This run uses the ASAP7 PDK with modified .lib files. The gates' delay, capacitance and power values were changed, so the results differ from those of the original ASAP7. The other PDK files (.lef, .gds, wire RC) are unchanged.

## config.mk

```make
export PLATFORM = asap7
export DESIGN_NAME = hp_detect_flat
export DESIGN_NICKNAME = d
export VERILOG_FILES = /design/src/rtl/hp_detect_if.sv /design/src/rtl/hp_detect.sv /design/src/flat_wrapper.sv
export SDC_FILE = /design/constraint.sdc
export NUM_CORES = 1
export LEC_CHECK = 0
export BUFFER_PORTS_ARGS = -buffer_cell BUFx4_ASAP7_75t_R
export CAP_MARGIN = 20
export CORE_MARGIN = 1
export CORE_UTILIZATION = 47
export CORNER = TC
export CTS_BUF_LIST = BUFx16f_ASAP7_75t_R
export DETAILED_ROUTE_END_ITERATION = 12
export HOLD_SLACK_MARGIN = 8.0
export PLACE_DENSITY = 0.81
export SLEW_MARGIN = 20
export SYNTH_ARGS = -nofsm -noshare
export SYNTH_HDL_FRONTEND = slang
export SYNTH_SLANG_ARGS = --single-unit
export TC_NLDM_LIB_FILES = /design/modified/asap7sc7p5t_AO_RVT_TT_nldm_211120.lib /design/modified/asap7sc7p5t_INVBUF_RVT_TT_nldm_220122.lib /design/modified/asap7sc7p5t_OA_RVT_TT_nldm_211120.lib /design/modified/asap7sc7p5t_SIMPLE_RVT_TT_nldm_211120.lib /design/modified/asap7sc7p5t_SEQ_RVT_TT_nldm_220123.lib
```

## constraint.sdc

```tcl
# times in ps, capacitances in fF
create_clock -name synth_clk -period 390 [get_ports synth_clk]
set_input_delay 19.5 -clock synth_clk [delete_from_list [all_inputs] [get_ports synth_clk]]
set_output_delay 19.5 -clock synth_clk [all_outputs]
set_load 5 [all_outputs]
```

## src/rtl/hp_detect_if.sv

```systemverilog
// rtl/hp_detect_if.sv - audio input and measured half-period outputs of hp_detect
interface hp_detect_if;
  logic       audio_in;
  logic [6:0] hp;
  logic       hp_valid;
  logic       hp_update;
  logic       tone_present;

  modport master (
    output audio_in,
    input  hp,
    input  hp_valid,
    input  hp_update,
    input  tone_present
  );

  modport slave (
    input  audio_in,
    output hp,
    output hp_valid,
    output hp_update,
    output tone_present
  );
endinterface

```

## src/rtl/hp_detect.sv

```systemverilog
// rtl/hp_detect.sv - square-wave half-period detector with lock and timeout
module hp_detect #(
  parameter int SYNC_STAGES = 2,
  parameter int LOCK_COUNT  = 2,
  parameter int TOL         = 0
) (
  input  logic        synth_clk,
  input  logic        rst,
  hp_detect_if.slave  bus
);

  typedef enum logic [1:0] {IDLE, ACQ, LOCK} state_t;

  localparam logic [2:0] LOCK_CNT = 3'(LOCK_COUNT);
  localparam logic [7:0] TOL_8    = 8'(TOL);

  state_t     state;
  logic [6:0] cnt;
  logic [6:0] cand;
  logic [2:0] match_cnt;
  logic       prev;
  logic [6:0] hp_q;
  logic       hp_valid_q;
  logic       hp_update_q;
  logic       tone_present_q;

  logic       s;
  logic       tone_edge;
  logic       timeout;
  logic [7:0] d_cand;
  logic [7:0] d_hp;
  logic [2:0] match_new;

  // Differences are taken at 8 bits so 1-127 never wraps.
  function automatic logic [7:0] absdiff(input logic [6:0] a, input logic [6:0] b);
    logic [7:0] d;
    d = {1'b0, a} - {1'b0, b};
    return d[7] ? (8'd0 - d) : d;
  endfunction

  generate
    if (SYNC_STAGES == 0) begin : g_nosync
      assign s = bus.audio_in;
    end else begin : g_sync
      logic [SYNC_STAGES-1:0] sync_q;
      always_ff @(posedge synth_clk) begin
        if (rst) sync_q <= '0;
        else     sync_q <= {sync_q[SYNC_STAGES-2:0], bus.audio_in};
      end
      assign s = sync_q[SYNC_STAGES-1];
    end
  endgenerate

  assign tone_edge = (s != prev);
  assign timeout   = (cnt == 7'd127) && !tone_edge;
  assign d_cand    = absdiff(cnt, cand);
  assign d_hp      = absdiff(cnt, hp_q);
  assign match_new = ((match_cnt == 3'd0) || (d_cand > TOL_8)) ? 3'd1 : match_cnt + 3'd1;

  always_ff @(posedge synth_clk) begin
    if (rst) begin
      state          <= IDLE;
      cnt            <= '0;
      cand           <= '0;
      match_cnt      <= '0;
      prev           <= 1'b0;
      hp_q           <= '0;
      hp_valid_q     <= 1'b0;
      hp_update_q    <= 1'b0;
      tone_present_q <= 1'b0;
    end else begin
      prev        <= s;
      hp_update_q <= 1'b0;

      if (tone_edge)                          cnt <= 7'd1;
      else if (state == IDLE || timeout)      cnt <= 7'd0;
      else if (cnt != 7'd127)                 cnt <= cnt + 7'd1;

      case (state)
        IDLE: begin
          // The first edge only starts the interval counter.
          if (tone_edge) begin
            state          <= ACQ;
            tone_present_q <= 1'b1;
          end
        end
        ACQ: begin
          if (tone_edge) begin
            cand      <= cnt;
            match_cnt <= match_new;
            if (match_new == LOCK_CNT) begin
              state       <= LOCK;
              hp_q        <= cnt;
              hp_valid_q  <= 1'b1;
              hp_update_q <= 1'b1;
            end
          end
        end
        LOCK: begin
          if (tone_edge) begin
            if (d_hp <= TOL_8) begin
              hp_q        <= cnt;
              hp_update_q <= (cnt != hp_q);
            end else begin
              state      <= ACQ;
              hp_q       <= '0;
              hp_valid_q <= 1'b0;
              cand       <= cnt;
              match_cnt  <= 3'd1;
            end
          end
        end
        default: state <= IDLE;
      endcase

      // A timeout never coincides with an edge, so it cleanly overrides the case above.
      if (timeout) begin
        state          <= IDLE;
        hp_q           <= '0;
        hp_valid_q     <= 1'b0;
        tone_present_q <= 1'b0;
        match_cnt      <= '0;
        cand           <= '0;
      end
    end
  end

  assign bus.hp           = hp_q;
  assign bus.hp_valid     = hp_valid_q;
  assign bus.hp_update    = hp_update_q;
  assign bus.tone_present = tone_present_q;

endmodule

```

## src/flat_wrapper.sv

```systemverilog
// flat-port wrapper written by rule: the top's interface ports become plain ports
module hp_detect_flat 
#(
  parameter int SYNC_STAGES = 2,
  parameter int LOCK_COUNT  = 2,
  parameter int TOL         = 0
)
  (synth_clk, rst, bus_audio_in, bus_hp, bus_hp_valid, bus_hp_update, bus_tone_present);
  hp_detect_if bus_i ();
  input  logic synth_clk;
  input  logic rst;
  input wire logic [$bits(bus_i.audio_in)-1:0] bus_audio_in;
  output wire logic [$bits(bus_i.hp)-1:0] bus_hp;
  output wire logic [$bits(bus_i.hp_valid)-1:0] bus_hp_valid;
  output wire logic [$bits(bus_i.hp_update)-1:0] bus_hp_update;
  output wire logic [$bits(bus_i.tone_present)-1:0] bus_tone_present;
  assign bus_i.audio_in = bus_audio_in;
  assign bus_hp = bus_i.hp;
  assign bus_hp_valid = bus_i.hp_valid;
  assign bus_hp_update = bus_i.hp_update;
  assign bus_tone_present = bus_i.tone_present;
  hp_detect #(.SYNC_STAGES(SYNC_STAGES), .LOCK_COUNT(LOCK_COUNT), .TOL(TOL)) u_core (.synth_clk(synth_clk), .rst(rst), .bus(bus_i));
endmodule
```

## asap7_excerpts/config.mk

```make
# From asap7/config.mk (excerpt)
# A value set with ?= is a default, which the design's own settings replace.
export DONT_USE_CELLS          = *x1p*_ASAP7* *xp*_ASAP7*
export DONT_USE_CELLS          += SDF* ICG*
export IO_PLACER_H             ?= M4
export IO_PLACER_V             ?= M5
export MIN_ROUTING_LAYER       ?= M2
export MIN_CLK_ROUTING_LAYER   ?= M4
export MAX_ROUTING_LAYER       ?= M7
```

## asap7_excerpts/tech.lef

```lef
# From asap7/lef/asap7_tech_1x_201209.lef (excerpt)
LAYER M1
  TYPE ROUTING ;
  DIRECTION VERTICAL ;
  PITCH 0.036 ;
  WIDTH 0.018 ;
END M1
LAYER M2
  TYPE ROUTING ;
  DIRECTION HORIZONTAL ;
  WIDTH 0.018 ;
  PITCH 0.045 0.036 ;
END M2
LAYER M3
  TYPE ROUTING ;
  DIRECTION VERTICAL ;
  PITCH 0.036 ;
  WIDTH 0.018 ;
END M3
LAYER M4
  TYPE ROUTING ;
  DIRECTION HORIZONTAL ;
  PITCH 0.048 ;
  WIDTH 0.024 ;
END M4
LAYER M5
  TYPE ROUTING ;
  DIRECTION VERTICAL ;
  PITCH 0.048 ;
  WIDTH 0.024 ;
END M5
LAYER M6
  TYPE ROUTING ;
  DIRECTION HORIZONTAL ;
  PITCH 0.064 ;
  WIDTH 0.032 ;
END M6
LAYER M7
  TYPE ROUTING ;
  DIRECTION VERTICAL ;
  PITCH 0.064 ;
  WIDTH 0.032 ;
  TYPE ROUTING ;
  DIRECTION VERTICAL ;
END M7
# From asap7/lef/asap7sc7p5t_28_R_1x_220121a.lef (excerpt)
SITE asap7sc7p5t
  CLASS CORE ;
  SIZE 0.054 BY 0.270 ;
END asap7sc7p5t
```

## asap7_excerpts/setRC.tcl

```tcl
# From asap7/setRC.tcl (excerpt)
# Resistance in kohm and capacitance in fF, per um of wire. Final timing uses extracted values instead.
set_layer_rc -layer M2 -resistance 4.62311E-02 -capacitance 1.84542E-01
set_layer_rc -layer M3 -resistance 3.63251E-02 -capacitance 1.53955E-01
set_layer_rc -layer M4 -resistance 2.03083E-02 -capacitance 1.89434E-01
set_layer_rc -layer M5 -resistance 1.93005E-02 -capacitance 1.71593E-01
set_layer_rc -layer M6 -resistance 1.18619E-02 -capacitance 1.76146E-01
set_layer_rc -layer M7 -resistance 1.25311E-02 -capacitance 1.47030E-01
set_wire_rc -signal -resistance 3.23151E-02 -capacitance 1.73323E-01
set_wire_rc -clock -resistance 5.13971E-02 -capacitance 1.44549E-01
```

## asap7_excerpts/modified/cells.lib

```liberty
/* modified .lib: these are not the original PDK's values */
/* An excerpt, not the whole library; the values are the modified ones that the flow read. Cells:
   for some kinds of gate, the type with the most instances after synthesis of the first run. Some
   cells of the worst setup path after synthesis of the first run are included. Delay tables are
   given for some arcs of that path, cut to the rows and columns near its slews and loads. Of an
   arc's conditions, only those that set its delay on the path are kept. Further tables are
   examples, with their first few index points only. All files have the units and conditions of the
   first. Other cells, attributes and tables are omitted. */
/* /design/modified/asap7sc7p5t_AO_RVT_TT_nldm_211120.lib (modified) */
library (asap7sc7p5t_AO_RVT_TT_nldm_211120) {
  delay_model : table_lookup;
  capacitive_load_unit (1,ff);
  leakage_power_unit : "1pW";
  time_unit : "1ps";
  voltage_unit : "1V";
  nom_voltage : 0.7;
  lu_table_template (delay_template_7x7_x1) {
    variable_1 : input_net_transition;
    variable_2 : total_output_net_capacitance;
  }
  cell (AO21x1_ASAP7_75t_R) {
    area : 0.08748;
    leakage_power () {
      value : 50.9599;
    }
    pin (Y) {
      direction : output;
      function : "(A1 * A2) + (B)";
    }
    pin (A1) {
      direction : input;
      capacitance : 0.405898;
    }
    pin (A2) {
      direction : input;
      capacitance : 0.416115;
    }
    pin (B) {
      direction : input;
      capacitance : 0.416638;
    }
  }
  cell (AO221x1_ASAP7_75t_R) {
    area : 0.1458;
    pin (Y) {
      direction : output;
      function : "(A1 * A2) + (B1 * B2) + (C)";
      timing () {
        related_pin : "B2";
        timing_sense : positive_unate;
        timing_type : combinational;
        when : "(A1 * !A2 * B1 * !C)";
        cell_rise (delay_template_7x7_x1) {
          index_1 ("20, 40");
          index_2 ("0.72, 1.44");
          values ( \
            "28.345, 32.3739", \
            "32.5873, 36.7078" \
          );
        }
      }
    }
    pin (A1) {
      direction : input;
      capacitance : 0.344494;
    }
    pin (A2) {
      direction : input;
      capacitance : 0.319452;
    }
    pin (B1) {
      direction : input;
      capacitance : 0.37802;
    }
    pin (B2) {
      direction : input;
      capacitance : 0.354016;
    }
    pin (C) {
      direction : input;
      capacitance : 0.35161;
    }
  }
}
/* /design/modified/asap7sc7p5t_INVBUF_RVT_TT_nldm_220122.lib (modified) */
library (asap7sc7p5t_INVBUF_RVT_TT_nldm_211120) {
  lu_table_template (delay_template_7x7_x1) {
    variable_1 : input_net_transition;
    variable_2 : total_output_net_capacitance;
  }
  power_lut_template (power_template_7x7_x1) {
    variable_1 : input_transition_time;
    variable_2 : total_output_net_capacitance;
  }
  cell (BUFx6f_ASAP7_75t_R) {
    area : 0.1458;
    leakage_power () {
      value : 196.451;
    }
    pin (Y) {
      direction : output;
      function : "A";
      timing () {
        related_pin : "A";
        timing_sense : positive_unate;
        timing_type : combinational;
        cell_rise (delay_template_7x7_x1) {
          index_1 ("5, 10, 20");
          index_2 ("2.88, 5.76, 11.52");
          values ( \
            "18.8018, 21.9013, 27.3445", \
            "21.0175, 24.1106, 29.5616", \
            "25.2486, 28.3292, 33.7576" \
          );
        }
      }
      internal_power () {
        related_pin : "A";
        rise_power (power_template_7x7_x1) {
          index_1 ("5, 10");
          index_2 ("2.88, 5.76, 11.52");
          values ( \
            "0.325467, 0.340211, 0.354915", \
            "0.318767, 0.332452, 0.347327" \
          );
        }
      }
    }
    pin (A) {
      direction : input;
      capacitance : 1.09461;
    }
  }
  cell (INVx1_ASAP7_75t_R) {
    area : 0.04374;
    leakage_power () {
      value : 20.4635;
    }
    pin (Y) {
      direction : output;
      function : "!A";
      timing () {
        related_pin : "A";
        timing_sense : negative_unate;
        timing_type : combinational;
        cell_rise (delay_template_7x7_x1) {
          index_1 ("5, 10");
          index_2 ("0.72, 1.44");
          values ( \
            "10.0154, 14.2698", \
            "12.6141, 16.8431" \
          );
        }
      }
    }
    pin (A) {
      direction : input;
      capacitance : 0.452547;
    }
  }
}
/* /design/modified/asap7sc7p5t_OA_RVT_TT_nldm_211120.lib (modified) */
library (asap7sc7p5t_OA_RVT_TT_nldm_211120) {
  lu_table_template (delay_template_7x7_x1) {
    variable_1 : input_net_transition;
    variable_2 : total_output_net_capacitance;
  }
  cell (OA211x2_ASAP7_75t_R) {
    area : 0.11664;
    leakage_power () {
      value : 76.0541;
    }
    pin (Y) {
      direction : output;
      function : "(A1 * B * C) + (A2 * B * C)";
      timing () {
        related_pin : "B";
        timing_sense : positive_unate;
        timing_type : combinational;
        when : "(A1 * A2 * C)";
        cell_fall (delay_template_7x7_x1) {
          index_1 ("5, 10, 20, 40");
          index_2 ("1.44, 2.88");
          values ( \
            "48.7751, 54.3477", \
            "51.2012, 56.8206", \
            "55.7888, 61.381", \
            "66.3416, 71.8599" \
          );
        }
      }
    }
    pin (A1) {
      direction : input;
      capacitance : 0.356307;
    }
    pin (A2) {
      direction : input;
      capacitance : 0.377343;
    }
    pin (B) {
      direction : input;
      capacitance : 0.287483;
    }
    pin (C) {
      direction : input;
      capacitance : 0.295251;
    }
  }
}
/* /design/modified/asap7sc7p5t_SIMPLE_RVT_TT_nldm_211120.lib (modified) */
library (asap7sc7p5t_SIMPLE_RVT_TT_nldm_211120) {
  lu_table_template (delay_template_7x7_x1) {
    variable_1 : input_net_transition;
    variable_2 : total_output_net_capacitance;
  }
  power_lut_template (power_template_7x7_x1) {
    variable_1 : input_transition_time;
    variable_2 : total_output_net_capacitance;
  }
  cell (AND3x1_ASAP7_75t_R) {
    area : 0.08748;
    leakage_power () {
      value : 64.4864;
    }
    pin (Y) {
      direction : output;
      function : "(A * B * C)";
    }
    pin (A) {
      direction : input;
      capacitance : 0.560267;
    }
    pin (B) {
      direction : input;
      capacitance : 0.525364;
    }
    pin (C) {
      direction : input;
      capacitance : 0.524675;
    }
  }
  cell (AND5x2_ASAP7_75t_R) {
    area : 0.2916;
    pin (Y) {
      direction : output;
      function : "(A * B * C * D * E)";
      timing () {
        related_pin : "D";
        timing_sense : positive_unate;
        timing_type : combinational;
        cell_rise (delay_template_7x7_x1) {
          index_1 ("20, 40");
          index_2 ("5.76, 11.52");
          values ( \
            "68.1295, 85.0527", \
            "72.7178, 89.6501" \
          );
        }
      }
    }
    pin (A) {
      direction : input;
      capacitance : 0.947544;
    }
    pin (B) {
      direction : input;
      capacitance : 0.901522;
    }
    pin (C) {
      direction : input;
      capacitance : 0.928927;
    }
    pin (D) {
      direction : input;
      capacitance : 0.900237;
    }
    pin (E) {
      direction : input;
      capacitance : 0.888187;
    }
  }
  cell (NAND2x1_ASAP7_75t_R) {
    area : 0.08748;
    leakage_power () {
      value : 73.9008;
    }
    pin (Y) {
      direction : output;
      function : "(!A) + (!B)";
      timing () {
        related_pin : "B";
        timing_sense : negative_unate;
        timing_type : combinational;
        cell_fall (delay_template_7x7_x1) {
          index_1 ("5, 10, 20");
          index_2 ("0.72, 1.44, 2.88");
          values ( \
            "9.78345, 12.9897, 19.2318", \
            "12.2156, 15.4117, 21.6217", \
            "15.3237, 19.6632, 26.6185" \
          );
        }
      }
    }
    pin (A) {
      direction : input;
      capacitance : 0.881263;
    }
    pin (B) {
      direction : input;
      capacitance : 0.881395;
    }
  }
  cell (NOR2x1_ASAP7_75t_R) {
    area : 0.08748;
    leakage_power () {
      value : 36.9283;
    }
    pin (Y) {
      direction : output;
      function : "(!A * !B)";
      timing () {
        related_pin : "A";
        timing_sense : negative_unate;
        timing_type : combinational;
        cell_rise (delay_template_7x7_x1) {
          index_1 ("5, 10");
          index_2 ("0.72, 1.44, 2.88");
          values ( \
            "13.9592, 18.179, 26.4922", \
            "16.2207, 20.4739, 28.8302" \
          );
        }
      }
    }
    pin (A) {
      direction : input;
      capacitance : 1.02139;
    }
    pin (B) {
      direction : input;
      capacitance : 1.03752;
    }
  }
  cell (OR3x1_ASAP7_75t_R) {
    area : 0.08748;
    leakage_power () {
      value : 46.4297;
    }
    pin (Y) {
      direction : output;
      function : "(A) + (B) + (C)";
      timing () {
        related_pin : "A";
        timing_sense : positive_unate;
        timing_type : combinational;
        cell_rise (delay_template_7x7_x1) {
          index_1 ("5, 10");
          index_2 ("0.72, 1.44, 2.88");
          values ( \
            "13.1717, 16.2013, 21.9589", \
            "14.8306, 17.8546, 23.6212" \
          );
        }
      }
    }
    pin (A) {
      direction : input;
      capacitance : 0.520528;
    }
    pin (B) {
      direction : input;
      capacitance : 0.486695;
    }
    pin (C) {
      direction : input;
      capacitance : 0.486946;
    }
  }
  cell (XNOR2x1_ASAP7_75t_R) {
    area : 0.17496;
    pin (Y) {
      direction : output;
      function : "(A * B) + (!A * !B)";
      timing () {
        related_pin : "A";
        timing_sense : positive_unate;
        timing_type : combinational;
        when : "B";
        cell_rise (delay_template_7x7_x1) {
          index_1 ("20, 40, 80");
          index_2 ("0.72, 1.44");
          values ( \
            "24.9898, 27.1564", \
            "30.4518, 32.7861", \
            "38.1015, 40.3933" \
          );
        }
      }
    }
    pin (A) {
      direction : input;
      capacitance : 1.06369;
    }
    pin (B) {
      direction : input;
      capacitance : 1.06144;
    }
  }
  cell (XNOR2x2_ASAP7_75t_R) {
    area : 0.16038;
    leakage_power () {
      value : 89.8841;
    }
    pin (Y) {
      direction : output;
      function : "(A * B) + (!A * !B)";
      internal_power () {
        related_pin : "B";
        when : "!A";
        rise_power (power_template_7x7_x1) {
          index_1 ("5, 10");
          index_2 ("1.44, 2.88, 5.76");
          values ( \
            "0.367268, 0.373147, 0.378923", \
            "0.364299, 0.369934, 0.375499" \
          );
        }
      }
    }
    pin (A) {
      direction : input;
      capacitance : 0.680859;
    }
    pin (B) {
      direction : input;
      capacitance : 0.658244;
    }
  }
}
/* /design/modified/asap7sc7p5t_SEQ_RVT_TT_nldm_220123.lib (modified) */
library (asap7sc7p5t_SEQ_RVT_TT_nldm_220123) {
  lu_table_template (delay_template_7x7) {
    variable_1 : input_net_transition;
    variable_2 : total_output_net_capacitance;
  }
  power_lut_template (passive_power_template_7x1) {
    variable_1 : input_transition_time;
  }
  cell (DFFHQNx1_ASAP7_75t_R) {
    area : 0.2916;
    leakage_power () {
      value : 133.247;
    }
    pin (QN) {
      direction : output;
      function : "IQN";
      timing () {
        related_pin : "CLK";
        timing_sense : non_unate;
        timing_type : rising_edge;
        cell_rise (delay_template_7x7) {
          index_1 ("5, 10, 20");
          index_2 ("2.88, 5.76, 11.52");
          values ( \
            "91.9301, 112.424, 148.821", \
            "94.5988, 115.09, 151.487", \
            "99.6174, 120.11, 156.507" \
          );
        }
      }
    }
    pin (CLK) {
      direction : input;
      capacitance : 0.422515;
      internal_power () {
        when : "(!D * !QN)";
        fall_power (passive_power_template_7x1) {
          index_1 ("5, 10");
          values ( \
            "0.550884, 0.547589" \
          );
        }
      }
    }
    pin (D) {
      direction : input;
      capacitance : 0.497352;
    }
    ff (IQN,IQNN) {
      clocked_on : "CLK";
      next_state : "!D";
    }
  }
}
```

(results with the modified .lib)
======== The excerpt's cells in the synthesized netlist of the first run ========
cells by type
  cell              number  total area (um^2)
  DFFHQNx1          32      9.331
  INVx1             22      0.962
  AND3x1            17      1.487
  XNOR2x2           16      2.566
  NAND2x1           14      1.225
  AO21x1            12      1.050
  BUFx6f            11      1.604
  OA211x2           8       0.933
  NOR2x1            5       0.437
  OR3x1             2       0.175
  AND5x2            1       0.292
  XNOR2x1           1       0.175
  AO221x1           1       0.146
  other types (15)  52      5.497
  all cells         194     25.880

======== Cell delays on the worst setup path before layout of the first run ========
Ideal clock, no wire load.
start of the path
  kind .................................... register to register
  clock arrival at the launching flip-flop .. 0.0 ps
arcs
  cell      pins       edge in and out  input slew (ps)  load (fF)  arc delay (ps)
  DFFHQNx1  CLK -> QN  rise -> rise     0.0              4.21       98.7
  XNOR2x1   A -> Y     rise -> rise     74.0             1.43       39.2
  AND5x2    D -> Y     rise -> rise     35.3             1.65       59.6
  AO221x1   B2 -> Y    rise -> rise     24.0             1.09       31.3
  BUFx6f    A -> Y     rise -> rise     18.9             6.42       28.5
  BUFx6f    A -> Y     rise -> rise     17.7             5.00       26.6
  NAND2x1   B -> Y     rise -> fall     15.1             0.28       11.5
  OA211x2   B -> Y     fall -> fall     13.9             1.09       51.7
  BUFx6f    A -> Y     fall -> fall     20.0             0.49       24.9
at the end point
  data arrival time ....................... 371.8 ps
  required time ........................... 381.9 ps
  setup slack ............................. 10.0 ps

(results with the modified .lib)
==> out/results.ini, run 1 <==
[outcome]
status=completed

[clock_network]
hold_buffers=2
clock-root-buffer=BUFx16f
cts_buffers=5
clock_path_buffers=2
ctsResizeCount=0
h-tree-depth=2
clk_pin_slew_ps=12
insertion_delay_ps=52
postCtsSetupBuffers=0
cts_tree=done
clock_sinks=32

[logic_synthesis]
synth-seq-cells=32
syn_area_per_cell_um2=0.133
yosys_warnings=1
synth_area_leader_cell=DFFHQNx1
syn_inst=194
yosysTopAreaCellShare_pct=36.1
synth-main-ff-cell=DFFHQNx1
synth_cell_types=28
syn_nets=197
ys_seq_area_share_pct=36.1
syn-cell-area_um2=25.9
synthArstFlopShare_pct=0
yosys-top-cells-area=DFFHQNx1 (36%), XNOR2x2 (9.9%), BUFx6f (6.2%)

[critical_path]
cp_top_family=simple AND/OR/NAND/NOR gates
required_ps=431
critPathBufInv=1
worstPathMaxFanout=18
reg2reg_setup_slack_ps=34
crit_path_end_kind=flip-flop
rr_worst_depth=5
cp.depth=5
path_class=reg -> reg
crit_path_start_kind=flip-flop
slowest_stage=DFFHQNx1
crit_arrival_ps=397
path_cells=BUFx3, OR4x1, OR5x1, AND2x4, OA211x2
max_stage_delay_ps=86

[grt]
grt_pass1_wl_um=679
first_global_vias=1538
grt_max_degree=19
grt_usage_pct=6.18
grt-ovfl-total=0

[floorplanning]
die_width_um=9.42
start_util_pct=48.3
io-pin-count=13
die_h_um=9.42
die-area_um2=88.7
core_um2=53.5
std_cell_rows=27

[routing]
drt_iter0_markers=40
drc=0
first_pass_iters=4
drt-total-wl_um=412
ant_nets=0
routedWlPerCell_um=1.60
vias_per_cell=6.15
vias=1586

[finish]
multiInputGateArea_um2=13.2
layout-drive-gt1-share_pct=38.2
syn_to_final_growth_pct=12.9
final_common_cell=DFFHQNx1
instances_no_fill=258
nets=206
ff_latch_area_um2=9.33
antenna-diode-count=0
final_cell_mix=DFFHQNx1 (32), INVx1 (22), AND3x1 (17)
num-fill-cells=255

[pwr]
vdd_ir_drop_max_mv=2.05
power.leakage_nw=15.8
power_mw=0.217
powerDensity_nw_per_um2=7430

[sta]
skew_ps=3.42
finalHoldViolCount=0
setup_viol=0
post-route-period-util_pct=91.3
slew_headroom_pct=57.5
rsz0062_at_grt=no
finalSetupTns_ps=0
hold_ws_ps=11.9
max_freq_ghz=2.81
post-route-min-period_ps=356
worst_slew_pin_slew_ps=136
finalMaxSlewViolations=0

[hold_path]
min_path_cells=3
min_path_type=in -> reg

[place]
place_inst=248
io_buffers=12
hpwl_um=301
gp_congestion=0.542

[run]
drv_cap=0

==> Yosys cell counts (2+ instances only) <==
library cell	number
AND3x1	17
INVx1	22
XOR2x2	2
BUFx6f	11
AND4x1	4
AOI21x1	2
AND2x2	10
NAND2x1	14
OA21x2	7
XNOR2x2	16
BUFx2	11
OA211x2	8
AND5x1	8
OR3x1	2
NOR2x1	5
DFFHQNx1	32
AO21x1	12
==> tightest hold or removal path, stage by stage <==
cell	delay (ps)
BUFx2	17
BUFx4	30
NOR2x1	14
==> final timing paths <==
path                                                    startpoint                            endpoint
worst min register to register  u_core.g_sync.sync_q[0]$_SDFF_PP0_  u_core.g_sync.sync_q[1]$_SDFF_PP0_
worst max register to register            u_core.cnt[0]$_SDFF_PP0_         u_core.cand[0]$_SDFFE_PP0P_
worst min-delay path                                           rst              u_core.prev$_SDFF_PP0_
worst max-delay path                      u_core.cnt[0]$_SDFF_PP0_         u_core.cand[0]$_SDFFE_PP0P_
==> where the power goes <==
part | switching, mW | leakage [nW] | internal, mW
Sequential | 0.00121 | 4.08 | 0.0966
Combinational | 0.00941 | 10.3 | 0.00704
Clock | 0.0421 | 1.35 | 0.0606
==> per-layer routing <==
metal,part of all wire [%],GRT usage [%],wire (µm),up-vias
M5,2.9,1.70,12,0
M2,39,12.4,162,841
M7,0,0,0,-
M4,6.8,3.21,28,15
M1,-,-,-,663
M3,50,12.7,207,67
M6,0,0,0,0
==> stage by stage <==
stage,setup slack [ps],util (%),instance area (µm²)
2_1_floorplan,10.0,-,25.9
3_5_place_dp,34.4,50.8,27.2
5_1_grt,26.3,54.6,29.2
6_report,34.1,54.6,29.2
4_1_cts,34.6,54.6,29.2
3_3_place_gp,31.9,50.8,27.2
==> flip-flops by register name, indices dropped and copies added, names as in the netlist <==
signal	cells
u_core.cnt	7
u_core.match_cnt	3
u_core.g_sync.sync_q	2
u_core.bus.hp	7
u_core.bus.hp_update	1
u_core.bus.hp_valid	1
u_core.state	2
u_core.prev	1
u_core.bus.tone_present	1
u_core.cand	7
==> cell type report <==
type	instances	area share, %
well taps	54	5.39
flip-flops and latches	32	31.9
repair buffers	24	7.88
inverters	22	3.29
multi-input cells	118	45.1
clock buffers	5	5.49
clock inverters	3	0.898
==> cell families (layout without fill, tap and decap cells) <==
kind of cell,Yosys count,in the layout,share of synthesized area (%)
AOI/OAI and AO/OA,35,35,15.2
xor gates and xnor gates,19,19,11.8
buffers and inverters,44,54,13.0
DFF,32,32,36.1
and+or+nand+nor,64,64,23.9
(Power assumes the default switching activity.)
==> inputs of run 2 (changes only) <==
- GPL_TIMING_DRIVEN: unset -> 0
(results with the modified .lib)
==> run 2 against run 1 <==
Critical path depth grew 2. Maximum frequency shrank 7.7%. Cell count is 12% higher. Critical path type unchanged.
==> out/results.ini, run 2 (synthesis results as in run 1) <==
[outcome]
status=completed

[routing]
first_pass_iters=3
ant_nets=0
routedWlPerCell_um=1.53
m2Wirelength_um=180
drt-total-wl_um=441
drc=0
drt_iter0_markers=46
vias=1783
vias_per_cell=6.19
wl_m4_um=30
wl_m3_um=221

[place]
gp_congestion=0.521
hpwl_um=302
place_inst=260
dpl_cell_area_um2=28.7
io_buffers=12
place_ws_ps=-13.1

[sta]
worst_slew_pin_slew_ps=77.0
setup_viol=0
setup_slack_ps=4.18
finalMaxSlewViolations=0
skew_ps=2.78
finalHoldViolCount=0
max_freq_ghz=2.59
post-route-min-period_ps=386
slew_headroom_pct=75.9
post-route-period-util_pct=98.9
hold_ws_ps=11.4
finalSetupTns_ps=0

[grt]
first_global_vias=1567
grt_pass1_wl_um=686
grt_usage_pct=6.10
grt_max_degree=11
grt-ovfl-total=0

[clock_network]
cts_buffers=5
clock_path_buffers=2
h-tree-depth=2
clk_pin_slew_ps=12
insertion_delay_ps=51
clock-root-buffer=BUFx16f
cts_tree=done
clock_sinks=32

[finish]
final_cell_mix=DFFHQNx1 (31), INVx1 (21), AND3x1 (17)
instances_no_fill=288
nets=236
num-fill-cells=217
final_common_cell=DFFHQNx1
layout-drive-gt1-share_pct=47.4
antenna-diode-count=0
final_core_util_pct=60.5
design_area_um2=32.4
syn_to_final_growth_pct=25.1

[floorplanning]
die_h_um=9.42
std_cell_rows=27
io-pin-count=13
die-area_um2=88.7
start_util_pct=48.3
die_width_um=9.42
core_um2=53.5

[critical_path]
slowest_stage=DFFHQNx2
max_stage_delay_ps=105
rr_worst_depth=7
path_class=reg -> reg
required_ps=423
crit_arrival_ps=419
worstSetupEndpoint=u_core.bus.hp[1]$_SDFFE_PP0P_
reg2reg_setup_slack_ps=4
worstPathMaxFanout=9
timing.rr.start=u_core.cnt[0]$_SDFF_PP0_
crit_path_end_kind=flip-flop
setup.worst_path.start=u_core.cnt[0]$_SDFF_PP0_
crit_path_start_kind=flip-flop
r2r_end=u_core.bus.hp[1]$_SDFFE_PP0P_
path_cells=BUFx6f, XNOR2x2, AND4x1, AO31x2, AND5x1, AO21x1, BUFx2

[pwr]
power_mw=0.217
power.leakage_nw=19.1
vdd_ir_drop_max_mv=2.59
powerDensity_nw_per_um2=6710

[hold_path]
min_path_type=in -> reg
min_path_cells=3

[run]
drv_cap=0

-- run 2: worst min-delay path by stage --
stage          from                            endpoint
4_1_cts         rst              u_core.prev$_SDFF_PP0_
3_3_place_gp    rst              u_core.prev$_SDFF_PP0_
3_5_place_dp    rst              u_core.prev$_SDFF_PP0_
5_1_grt         rst              u_core.prev$_SDFF_PP0_
2_1_floorplan   rst  u_core.g_sync.sync_q[1]$_SDFF_PP0_
6_report        rst              u_core.prev$_SDFF_PP0_
-- run 2: final cells by class --
cell class	count	area, µm²	share of cell area [%]
inverter	22	0.977	3.02
tap	54	1.57	4.86
timing repair buffer	32	3.06	9.46
multi-input combinational	118	13.2	40.8
clock inverter	3	0.204	0.631
sequential	32	9.35	28.9
buffer	22	2.41	7.43
clock buffer	5	1.60	4.95
-- run 2: what timing repair did --
item,4_1_cts,5_1_grt
pin swaps,0,6
hold buffers,2,0
endpoints found under the setup margin,7,14
hold endpoints to repair,3,0
resized for setup,2,2
setup buffers,6,12
-- run 2: per-layer routing --
layer / GRT usage [%] / vias to the layer above / part of all wire (%)
M1: - / 723 / -
M2: 13.5 / 955 / 41
M3: 12.1 / 85 / 50
M4: 2.38 / 20 / 6.8
M5: 1.61 / 0 / 2.0
M6: 0 / 0 / 0
M7: 0 / - / 0
-- run 2: worst max-delay path: cells and delay by family (launching register included) --
kind	cells	cell delay, ps
xor gates and xnor gates	1	30
AOI/OAI and AO/OA	2	61
DFF	1	105
buffers and inverters	2	61
and+or+nand+nor	2	110
-- run 2: power by group --
part	switching, mW	internal [mW]
clock network	0.0402	0.0594
logic	0.0100	0.00950
registers	0.00144	0.0967
total	0.0517	0.166
